<file path="src/rtl/nrs_ls_estimator_if.sv">
// Streaming port bundle of the NRS least-squares estimator: beat input,
// per-beat estimate output and the estimate-buffer read port.
interface nrs_ls_estimator_if #(
    parameter int unsigned WIDTH_R_I = 16,
    parameter int unsigned ADDR_W    = 3
);
    logic                        start;
    logic                        avg_mode;
    logic                        in_valid;
    logic                        in_ready;
    logic signed [WIDTH_R_I-1:0] rx_r;
    logic signed [WIDTH_R_I-1:0] rx_i;
    logic                        nrs_r;
    logic                        nrs_i;
    logic                        out_valid;
    logic signed [WIDTH_R_I:0]   out_r;
    logic signed [WIDTH_R_I:0]   out_i;
    logic        [ADDR_W-1:0]    rd_addr;
    logic signed [WIDTH_R_I:0]   est_r;
    logic signed [WIDTH_R_I:0]   est_i;
    logic                        full;

    modport slave (
        input  start, avg_mode, in_valid, rx_r, rx_i, nrs_r, nrs_i, rd_addr,
        output in_ready, out_valid, out_r, out_i, est_r, est_i, full
    );

    modport master (
        output start, avg_mode, in_valid, rx_r, rx_i, nrs_r, nrs_i, rd_addr,
        input  in_ready, out_valid, out_r, out_i, est_r, est_i, full
    );
endinterface

</file>
<file path="src/rtl/nrs_ls_estimator.sv">
// Least-squares NRS channel estimator: multiplies each received RE by the
// conjugate of its QPSK pilot, streams the estimate out and stores it in a
// DEPTH-entry buffer, optionally averaging two passes over the buffer.
module nrs_ls_estimator #(
    parameter int unsigned        WIDTH_R_I        = 16,
    parameter int unsigned        PILOT_FLOAT_BITS = 11,
    parameter logic signed [11:0] PILOT_MAG        = 12'sb0101_1010_1000,
    parameter int unsigned        DEPTH            = 8,
    parameter int unsigned        ADDR_W           = $clog2(DEPTH)
) (
    input logic               clk,
    input logic               rst,
    nrs_ls_estimator_if.slave bus
);
    localparam int unsigned PilotW = 12;
    localparam int unsigned ProdW  = WIDTH_R_I + PilotW;
    localparam int unsigned LongW  = WIDTH_R_I + PILOT_FLOAT_BITS + 1;
    localparam int unsigned EstW   = WIDTH_R_I + 1;
    localparam int unsigned SumW   = WIDTH_R_I + 2;

    typedef enum logic [2:0] {StIdle, StFill, StAvg, StDrain, StDone} state_e;

    state_e                  r_state;
    logic                    r_avg;
    logic                    r_pass;
    logic                    r_full;
    logic [ADDR_W-1:0]       r_ptr;

    logic                    r_s1_valid;
    logic                    r_s1_pass;
    logic                    r_s1_last;
    logic [ADDR_W-1:0]       r_s1_addr;
    logic signed [ProdW-1:0] r_rr, r_ii, r_ir, r_ri;

    logic                    r_out_valid;
    logic signed [EstW-1:0]  r_out_r, r_out_i;
    logic signed [EstW-1:0]  r_mem_r [DEPTH];
    logic signed [EstW-1:0]  r_mem_i [DEPTH];

    logic signed [PilotW-1:0] w_p_r, w_p_i;
    logic                     w_in_ready, w_accept, w_last_ptr, w_run_last;
    logic signed [LongW-1:0]  w_real_long, w_imag_long;
    logic signed [EstW-1:0]   w_est_r, w_est_i;
    logic signed [SumW-1:0]   w_sum_r, w_sum_i;
    logic signed [EstW-1:0]   w_wr_r, w_wr_i;

    assign w_p_r      = bus.nrs_r ? -PILOT_MAG : PILOT_MAG;
    assign w_p_i      = bus.nrs_i ? -PILOT_MAG : PILOT_MAG;
    assign w_in_ready = ((r_state == StFill) || (r_state == StAvg)) && !bus.start;
    assign w_accept   = bus.in_valid && w_in_ready;
    assign w_last_ptr = (r_ptr == ADDR_W'(DEPTH - 1));
    // Final beat of the run: end of pass 1, or end of pass 0 when not averaging.
    assign w_run_last = w_last_ptr && ((r_state == StAvg) || !r_avg);

    // Conjugate products summed at full precision; floor via arithmetic shift.
    assign w_real_long = LongW'(r_rr) + LongW'(r_ii);
    assign w_imag_long = LongW'(r_ir) - LongW'(r_ri);
    assign w_est_r     = EstW'(w_real_long >>> PILOT_FLOAT_BITS);
    assign w_est_i     = EstW'(w_imag_long >>> PILOT_FLOAT_BITS);
    assign w_sum_r     = SumW'(r_mem_r[r_s1_addr]) + SumW'(w_est_r);
    assign w_sum_i     = SumW'(r_mem_i[r_s1_addr]) + SumW'(w_est_i);
    assign w_wr_r      = r_s1_pass ? EstW'(w_sum_r >>> 1) : w_est_r;
    assign w_wr_i      = r_s1_pass ? EstW'(w_sum_i >>> 1) : w_est_i;

    assign bus.in_ready  = w_in_ready;
    assign bus.out_valid = r_out_valid;
    assign bus.out_r     = r_out_r;
    assign bus.out_i     = r_out_i;
    assign bus.full      = r_full;
    assign bus.est_r     = r_mem_r[bus.rd_addr];
    assign bus.est_i     = r_mem_i[bus.rd_addr];

    // Run control: state, accept pointer, pass, latched mode and full flag.
    always_ff @(posedge clk or negedge rst) begin
        if (!rst) begin
            r_state <= StIdle;
            r_avg   <= 1'b0;
            r_pass  <= 1'b0;
            r_ptr   <= '0;
            r_full  <= 1'b0;
        end else if (bus.start) begin
            r_state <= StFill;
            r_avg   <= bus.avg_mode;
            r_pass  <= 1'b0;
            r_ptr   <= '0;
            r_full  <= 1'b0;
        end else begin
            r_full <= (r_state == StDone);
            if (w_accept) begin
                if (w_last_ptr) begin
                    r_ptr <= '0;
                    if ((r_state == StFill) && r_avg) begin
                        r_pass  <= 1'b1;
                        r_state <= StAvg;
                    end else begin
                        r_state <= StDrain;
                    end
                end else begin
                    r_ptr <= r_ptr + 1'b1;
                end
            end
            if ((r_state == StDrain) && r_s1_valid && r_s1_last) begin
                r_state <= StDone;
            end
        end
    end

    // Stage 1: register the four pilot products with the beat's buffer tag.
    always_ff @(posedge clk or negedge rst) begin
        if (!rst) begin
            r_s1_valid <= 1'b0;
            r_s1_pass  <= 1'b0;
            r_s1_last  <= 1'b0;
            r_s1_addr  <= '0;
            r_rr       <= '0;
            r_ii       <= '0;
            r_ir       <= '0;
            r_ri       <= '0;
        end else begin
            r_s1_valid <= w_accept;
            if (w_accept) begin
                r_s1_pass <= r_pass;
                r_s1_last <= w_run_last;
                r_s1_addr <= r_ptr;
                r_rr      <= ProdW'(bus.rx_r) * ProdW'(w_p_r);
                r_ii      <= ProdW'(bus.rx_i) * ProdW'(w_p_i);
                r_ir      <= ProdW'(bus.rx_i) * ProdW'(w_p_r);
                r_ri      <= ProdW'(bus.rx_r) * ProdW'(w_p_i);
            end
        end
    end

    // Stage 2: present the per-beat estimate and commit it to the buffer;
    // a start in the same cycle drops the beat.
    always_ff @(posedge clk or negedge rst) begin
        if (!rst) begin
            r_out_valid <= 1'b0;
            r_out_r     <= '0;
            r_out_i     <= '0;
            for (int unsigned k = 0; k < DEPTH; k++) begin
                r_mem_r[k] <= '0;
                r_mem_i[k] <= '0;
            end
        end else begin
            r_out_valid <= r_s1_valid && !bus.start;
            if (r_s1_valid && !bus.start) begin
                r_out_r              <= w_est_r;
                r_out_i              <= w_est_i;
                r_mem_r[r_s1_addr]   <= w_wr_r;
                r_mem_i[r_s1_addr]   <= w_wr_i;
            end
        end
    end
endmodule

</file>
<file path="src/flat_wrapper.sv">
// flat-port wrapper written by rule: the top's interface ports become plain ports
module nrs_ls_estimator_flat 
#(
    parameter int unsigned        WIDTH_R_I        = 16,
    parameter int unsigned        PILOT_FLOAT_BITS = 11,
    parameter logic signed [11:0] PILOT_MAG        = 12'sb0101_1010_1000,
    parameter int unsigned        DEPTH            = 8,
    parameter int unsigned        ADDR_W           = $clog2(DEPTH)
)
  (clk, rst, bus_start, bus_avg_mode, bus_in_valid, bus_rx_r, bus_rx_i, bus_nrs_r, bus_nrs_i, bus_rd_addr, bus_in_ready, bus_out_valid, bus_out_r, bus_out_i, bus_est_r, bus_est_i, bus_full);
  nrs_ls_estimator_if #(.WIDTH_R_I(WIDTH_R_I), .ADDR_W(ADDR_W)) bus_i ();
  input logic clk;
  input logic rst;
  input wire logic [$bits(bus_i.start)-1:0] bus_start;
  input wire logic [$bits(bus_i.avg_mode)-1:0] bus_avg_mode;
  input wire logic [$bits(bus_i.in_valid)-1:0] bus_in_valid;
  input wire logic [$bits(bus_i.rx_r)-1:0] bus_rx_r;
  input wire logic [$bits(bus_i.rx_i)-1:0] bus_rx_i;
  input wire logic [$bits(bus_i.nrs_r)-1:0] bus_nrs_r;
  input wire logic [$bits(bus_i.nrs_i)-1:0] bus_nrs_i;
  input wire logic [$bits(bus_i.rd_addr)-1:0] bus_rd_addr;
  output wire logic [$bits(bus_i.in_ready)-1:0] bus_in_ready;
  output wire logic [$bits(bus_i.out_valid)-1:0] bus_out_valid;
  output wire logic [$bits(bus_i.out_r)-1:0] bus_out_r;
  output wire logic [$bits(bus_i.out_i)-1:0] bus_out_i;
  output wire logic [$bits(bus_i.est_r)-1:0] bus_est_r;
  output wire logic [$bits(bus_i.est_i)-1:0] bus_est_i;
  output wire logic [$bits(bus_i.full)-1:0] bus_full;
  assign bus_i.start = bus_start;
  assign bus_i.avg_mode = bus_avg_mode;
  assign bus_i.in_valid = bus_in_valid;
  assign bus_i.rx_r = bus_rx_r;
  assign bus_i.rx_i = bus_rx_i;
  assign bus_i.nrs_r = bus_nrs_r;
  assign bus_i.nrs_i = bus_nrs_i;
  assign bus_i.rd_addr = bus_rd_addr;
  assign bus_in_ready = bus_i.in_ready;
  assign bus_out_valid = bus_i.out_valid;
  assign bus_out_r = bus_i.out_r;
  assign bus_out_i = bus_i.out_i;
  assign bus_est_r = bus_i.est_r;
  assign bus_est_i = bus_i.est_i;
  assign bus_full = bus_i.full;
  nrs_ls_estimator #(.WIDTH_R_I(WIDTH_R_I), .PILOT_FLOAT_BITS(PILOT_FLOAT_BITS), .PILOT_MAG(PILOT_MAG), .DEPTH(DEPTH), .ADDR_W(ADDR_W)) u_core (.clk(clk), .rst(rst), .bus(bus_i));
endmodule
</file>
<file path="config.mk">
export PLATFORM = asap7
export DESIGN_NAME = nrs_ls_estimator_flat
export DESIGN_NICKNAME = d
export VERILOG_FILES = /design/src/rtl/nrs_ls_estimator_if.sv /design/src/rtl/nrs_ls_estimator.sv /design/src/flat_wrapper.sv
export SDC_FILE = /design/constraint.sdc
export NUM_CORES = 2
export LEC_CHECK = 0
export ABC_AREA = 1
export CORE_UTILIZATION = 60
export CORNER = BC
export CTS_BUF_LIST = BUFx8_ASAP7_75t_R
export CTS_CLUSTER_DIAMETER = 40
export DETAILED_ROUTE_END_ITERATION = 16
export DONT_BUFFER_PORTS = 1
export PLACE_DENSITY_LB_ADDON = 0.1
export SLEW_MARGIN = 0
export SYNTH_ARGS = -nofsm -noshare
export SYNTH_HDL_FRONTEND = slang
export SYNTH_SLANG_ARGS = --single-unit
</file>
<file path="constraint.sdc">
# times in ps, capacitances in fF
create_clock -name clk -period 871 [get_ports clk]
set_input_delay 174.2 -clock clk [delete_from_list [all_inputs] [get_ports clk]]
set_output_delay 174.2 -clock clk [all_outputs]
set_load 2 [all_outputs]
</file>
# After elaboration in Yosys (flattened, before gate mapping)
# Cells that the tools add are included.
word_totals:
  reg_bits: 434
  in_bits: 42
  output_inout_bits: 71
  wordCells: 103
op_classes:
  addsub: 5
  multipliers: 4
  order_cmp: 3
  eq_ne: 5
  mux: 33
  bitwise_logic: 2
  reduce_logical: 19
op_table:
  columns: ["cell", "count"]
  rows:
  - ["136-bit bitwise mux", 2]
  - ["17-bit binary-select mux with 3-bit select", 4]
  - ["17-bit 2-to-1 mux", 11]
  - ["16-bit by 12-bit multiplier with 28-bit output", 4]
  - ["17-bit demux with 3-bit select", 1]
  - ["17-bit by 17-bit adder with 18-bit output", 2]
  - ["28-bit adder", 1]
  - ["28-bit subtractor", 1]
  - ["12-bit 2-to-1 mux", 2]
  - ["3-bit 2-to-1 mux", 7]
  - ["4-bit greater-or-equal comparator, second input constant", 2]
  - ["1-bit logical AND", 8]
  - ["3-bit inverter with 4-bit output", 2]
  - ["3-bit by 2-bit == test with 1-bit output, second input constant", 2]
  - ["3-bit == test, second input constant", 2]
  - ["1-bit 2-to-1 mux", 6]
  - ["2-bit nonzero test", 3]
  - ["3-bit nonzero test", 2]
  - ["4-bit by 1-bit < comparator with 1-bit output, second input constant", 1]
  - ["3-bit by 1-bit adder with 3-bit output, second input constant", 1]
  - ["3-bit by 1-bit == test with 1-bit output, second input constant", 1]
  - ["3-bit AND reduction", 1]
  - ["1-bit logical NOT", 2]
  - ["1-bit logical OR", 2]
  - ["2-bit AND reduction", 1]

# Longest topological paths before layout
depth:
  ltp_word: 7
  depth_mapped: 31
  depth_no_buf: 27

# Worst setup path before layout
# OpenSTA, ideal clock, no wires.
synth_path:
  path_kind: "input -> register"
  start: "in bus_nrs_r"
  end: "reg u_core.r_rr[24]"
  setup_time_ps: 14.8
  arrival_time_ps: 766.2
  t_required_ps: 856.2
  setup_slack_ps: 90.1
  path_stages: 26
  path_buffers: 5
  path_cell_list: "BUFx4f BUFx4f BUFx2 BUFx2 BUFx2 NAND2x1 OA21x2 XOR2x2 FAx1 INVx1 FAx1 INVx1 FAx1 XOR2x2 XOR2x2 AO32x1 FAx1 INVx1 AO21x1 AO21x1 AO21x1 AO21x1 AO21x1 AO21x1 XOR2x2 AO21x1"
synth_via:
  elab_chain_cells: 2
synth_rtl:
  columns: ["element", "line", "source"]
  rows:
  - ["from (decl)", "flat_wrapper.sv:19", "input wire logic [$bits(bus_i.nrs_r)-1:0] bus_nrs_r;"]
  - ["12-bit 2-to-1 mux", "nrs_ls_estimator.sv:47", "assign w_p_r = bus.nrs_r ? -PILOT_MAG : PILOT_MAG;"]
  - ["16-bit by 12-bit multiplier with 28-bit output", "nrs_ls_estimator.sv:125", "r_rr <= ProdW'(bus.rx_r) * ProdW'(w_p_r);"]
  - ["to (signal assigned)", "nrs_ls_estimator.sv:125", null]
  - ["to (decl)", "nrs_ls_estimator.sv:33", "logic signed [ProdW-1:0] r_rr, r_ii, r_ir, r_ri;"]
# Every way passes these cells.
# A chain may end at the register's enable or synchronous reset.

# Worst setup path after layout
layout_path:
  start: "in bus_nrs_i"
  end: "reg u_core.r_ri[21]"
layout_via:
  elab_chain_cells: 2
layout_rtl:
  columns: ["element", "line", "source"]
  rows:
  - ["from (decl)", "flat_wrapper.sv:20", "input wire logic [$bits(bus_i.nrs_i)-1:0] bus_nrs_i;"]
  - ["12-bit 2-to-1 mux", "nrs_ls_estimator.sv:48", "assign w_p_i = bus.nrs_i ? -PILOT_MAG : PILOT_MAG;"]
  - ["16-bit by 12-bit multiplier with 28-bit output", "nrs_ls_estimator.sv:128", "r_ri <= ProdW'(bus.rx_r) * ProdW'(w_p_i);"]
  - ["to (signal assigned)", "nrs_ls_estimator.sv:128", null]
  - ["to (decl)", "nrs_ls_estimator.sv:33", null]
# Every way passes these cells.

==> summary.md <==
| Metric | Value |
|---|---|
| Rows | `roughly 120` |
| Antenna Violating Nets Remaining | `0` |
| Fin Setup TNS | `0 ps` |
| Multi-input logic area | `around 440 µm²` |
| Post-layout util | `62.6%` |
| Status | `finished, final reports clean` |
| Crit Reg-Reg Startpoint | `u_core.r_s1_addr[0]` |
| Reg2reg end | `u_core.r_mem_i[50]` |
| Vias in the first global route | `between 40000 and 50000` |
| Congestion Overflow GR | `0` |
| Crit path capture type | `flop` |
| Register area | `roughly 160 µm²` |
| Die Y-Extent | `35.3 µm` |
| CTS tree | `done` |
| Count leader, synth | `INVx1` |
| Deepest clock path buffer count | `3` |
| Worst-Margin Slew | `275 ps` |
| Startpoint types | `input pin` |
| Worst IR Drop VDD | `5.83 mV` |
| Gr usage total | `14.4%` |
| Vias/cell | `7.52` |
| H-tree levels | `2` |
| Worst Path Max Fanout | `86` |
| CP Data Required Time | `923 ps` |
| Yosys cell types | `46` |
| Clk root buf | `BUFx8` |
| Worst reg2reg setup slack | `216 ps` |
| Final Slew Violations | `0` |
| Die area | `around 1200 µm²` |
| Num CTS Buffers | `48` |
| Commonest cells in the netlist | `INVx1 (1002), AO21x1 (777), NOR2x1 (636), NAND2x1 (504), OA21x2 (432)` |
| Post-Synthesis Cells | `5772` |
| Worst hold path type | `flop to flop` |
| Final hold violations | `0` |
| Achievable Freq | `1470 MHz` |
| Pleak | `slightly below 400 nW` |
| Clock transition at path regs | `~11 ps` |
| Max transition margin | `14.1%` |
| Post-CTS setup repair buffer count | `0` |
| Sequential share of the synthesized area | `23.8%` |
| DRC viols | `0` |
| Worst Hold Depth | `1` |
| Worst hold endpoint | `u_core.r_state[2]` |
| Synth top area cells | `DFFASRHQNx1 (24%), AO21x1 (10%), NOR2x1 (8.4%)` |
| Final period utilization | `78.2%` |
| Port Buf Inserts | `0` |
| Width of the die | `35.3 µm` |
| Main synth FF type | `DFFASRHQNx1` |
| Detailed placement HPWL | `roughly 11 mm` |
| Tmin final | `between 600 and 700 ps` |
| Starting Density | `60.7%` |
| First-pass GRT wire length | `22.9 mm` |
| Area growth from synthesis to layout | `3.13%` |
| Endpoints failing setup | `0` |
| Clock Latency Late Sink | `71 ps` |
| RePlAce Congestion | `0.608` |
| Wire per inst | `2.35 µm` |
| Synth Warn # | `1` |
| Nets | `6244` |
| Largest net degree at the start of global routing | `210` |
| Post-CTS sizing | `0` |
| Maximum Capacitance Violations | `0` |
| IO Count | `113` |
| Async set or reset register ratio after synthesis | `100%` |
| HP Start | `u_core.r_state[2]` |
| Via count | `47500` |
| Clk sink count | `416` |
| Unrepaired setup endpoints after global routing | `no` |
| Share of layout cells above drive strength 1 | `roughly a fifth` |
| Flops & latches, synth | `approximately 420` |
| Routed WL | `14.9 mm` |
| Clock skew | `6.58 ps` |
| Ant. Diodes | `0` |
| Core area | `between 1000 and 1500 µm²` |
| Fill count | `6444` |
| Drt first pass iters | `6` |
| CP arrival | `733 ps` |
| Share of the synthesized area in the top cell type | `23.8%` |
| PD cells | `12200 nW/µm²` |
| Syn avg cell area | `~0.12 µm²` |
| Violation count after the first detailed-route iteration | `1050` |
| Yosys top cell by area | `DFFASRHQNx1` |
| Synthesized area | `664 µm²` |
| Post-CTS Hold Fix Bufs | `0` |
| Critical path type | `input pin to flop` |
| R2R cell count | `18` |
-- routing by layer --
layer  track usage [%]  wire [µm]  up-vias
M4                3.07       1640      183
M3                32.1       7890     2706
M6                   0          0        0
M7                   0          0        -
M2                32.6       5080    26800
M5                1.66        248        0
M1                   -          -    17800
-- how the worst max path moves through the flow --
stage                            to  cells after the start      start  slack (ps)
floorplan           u_core.r_rr[24]                     26  bus_nrs_r          90
global placement    u_core.r_ri[21]                     23  bus_nrs_i         133
detailed placement  u_core.r_ri[21]                     23  bus_nrs_i         124
CTS                 u_core.r_ri[21]                     23  bus_nrs_i         197
global route        u_core.r_ri[21]                     23  bus_nrs_i         177
finish              u_core.r_ri[21]                     23  bus_nrs_i         190
-- through the flow --
stage	total power (W)	hold slack (ps)	instance area (µm²)	worst slack [ps]	cells
detailed placement	0.00776	39.7	672	124	6228
global placement	0.00771	39.2	672	133	6228
CTS	0.00836	40.0	684	197	6315
global route	0.00868	40.9	685	177	6316
finish	0.00836	39.8	685	190	6316
floorplan	0.00718	38.3	682	90.1	6187
-- cell families (layout without fill, tap and decap cells) --
family / count (synthesis) / in the layout / share of synthesized area [%]
fa+ha+maj: 238 / 238 / 7.22
xor+xnor: 352 / 352 / 8.52
flops: 416 / 416 / 23.8
buf+inv: 1310 / 1133 / 10.1
compound gates: 1823 / 1823 / 27.8
simple gates: 1632 / 1632 / 22.6
other cells: 1 / 416 / 0.00659
-- final cells by class --
class | count | share of cell area, %
inverters | 1015 | 6.53
repair buffers | 31 | 0.524
clock buffers | 62 | 1.58
tie cells | 416 | 2.66
clock inverters | 25 | 0.194
well taps | 306 | 1.30
flip-flops and latches | 416 | 23.0
multi-input cells | 4045 | 64.2
-- critical path, stage by stage --
cell,delay (ps)
INVx4,28
BUFx3,40
NOR2x1,16
AO21x1,27
XOR2x2,30
FAx1,36
INVx1,14
FAx1,36
INVx1,14
FAx1,77
INVx1,28
NAND3x1,13
NAND2x1,12
NAND2x1,17
NAND2x1,15
OAI21x1,14
FAx1,25
OA21x2,24
INVx1,6
AO21x1,20
AO21x1,19
XOR2x2,23
AO21x1,13
-- state kept, by name, summed over array words and instances, names as in the netlist, 3 cells and up --
| register | count |
|---|---|
| u_core.bus.out_i | 17 |
| u_core.bus.out_r | 17 |
| u_core.r_ii | 23 |
| u_core.r_ir | 24 |
| u_core.r_mem_i | 136 |
| u_core.r_mem_r | 136 |
| u_core.r_ptr | 3 |
| u_core.r_ri | 24 |
| u_core.r_rr | 23 |
| u_core.r_s1_addr | 3 |
| u_core.r_state | 3 |
-- power by group --
part           internal [W]  switching, W
registers          0.000912      0.000207
logic               0.00276       0.00388
clock network      0.000328      0.000273
total               0.00400       0.00436
-- layout by cell type (no fill, tap or decap), types with 17 or more instances in the layout --
cell / instances
OAI21x1: 187
BUFx3: 26
NOR2x1: 636
OR2x2: 18
AND2x2: 170
BUFx8: 62
AO21x1: 777
NOR3x1: 21
OR4x1: 19
NAND2x1: 504
AOI21x1: 367
TIEHIx1: 416
FAx1: 229
INVx1: 1022
XOR2x2: 272
NOR2x2: 23
DFFASRHQNx1: 416
OA21x2: 432
XNOR2x2: 74
AND3x1: 157
OA211x2: 17
NAND3x1: 35
(Power assumes the default switching activity.)
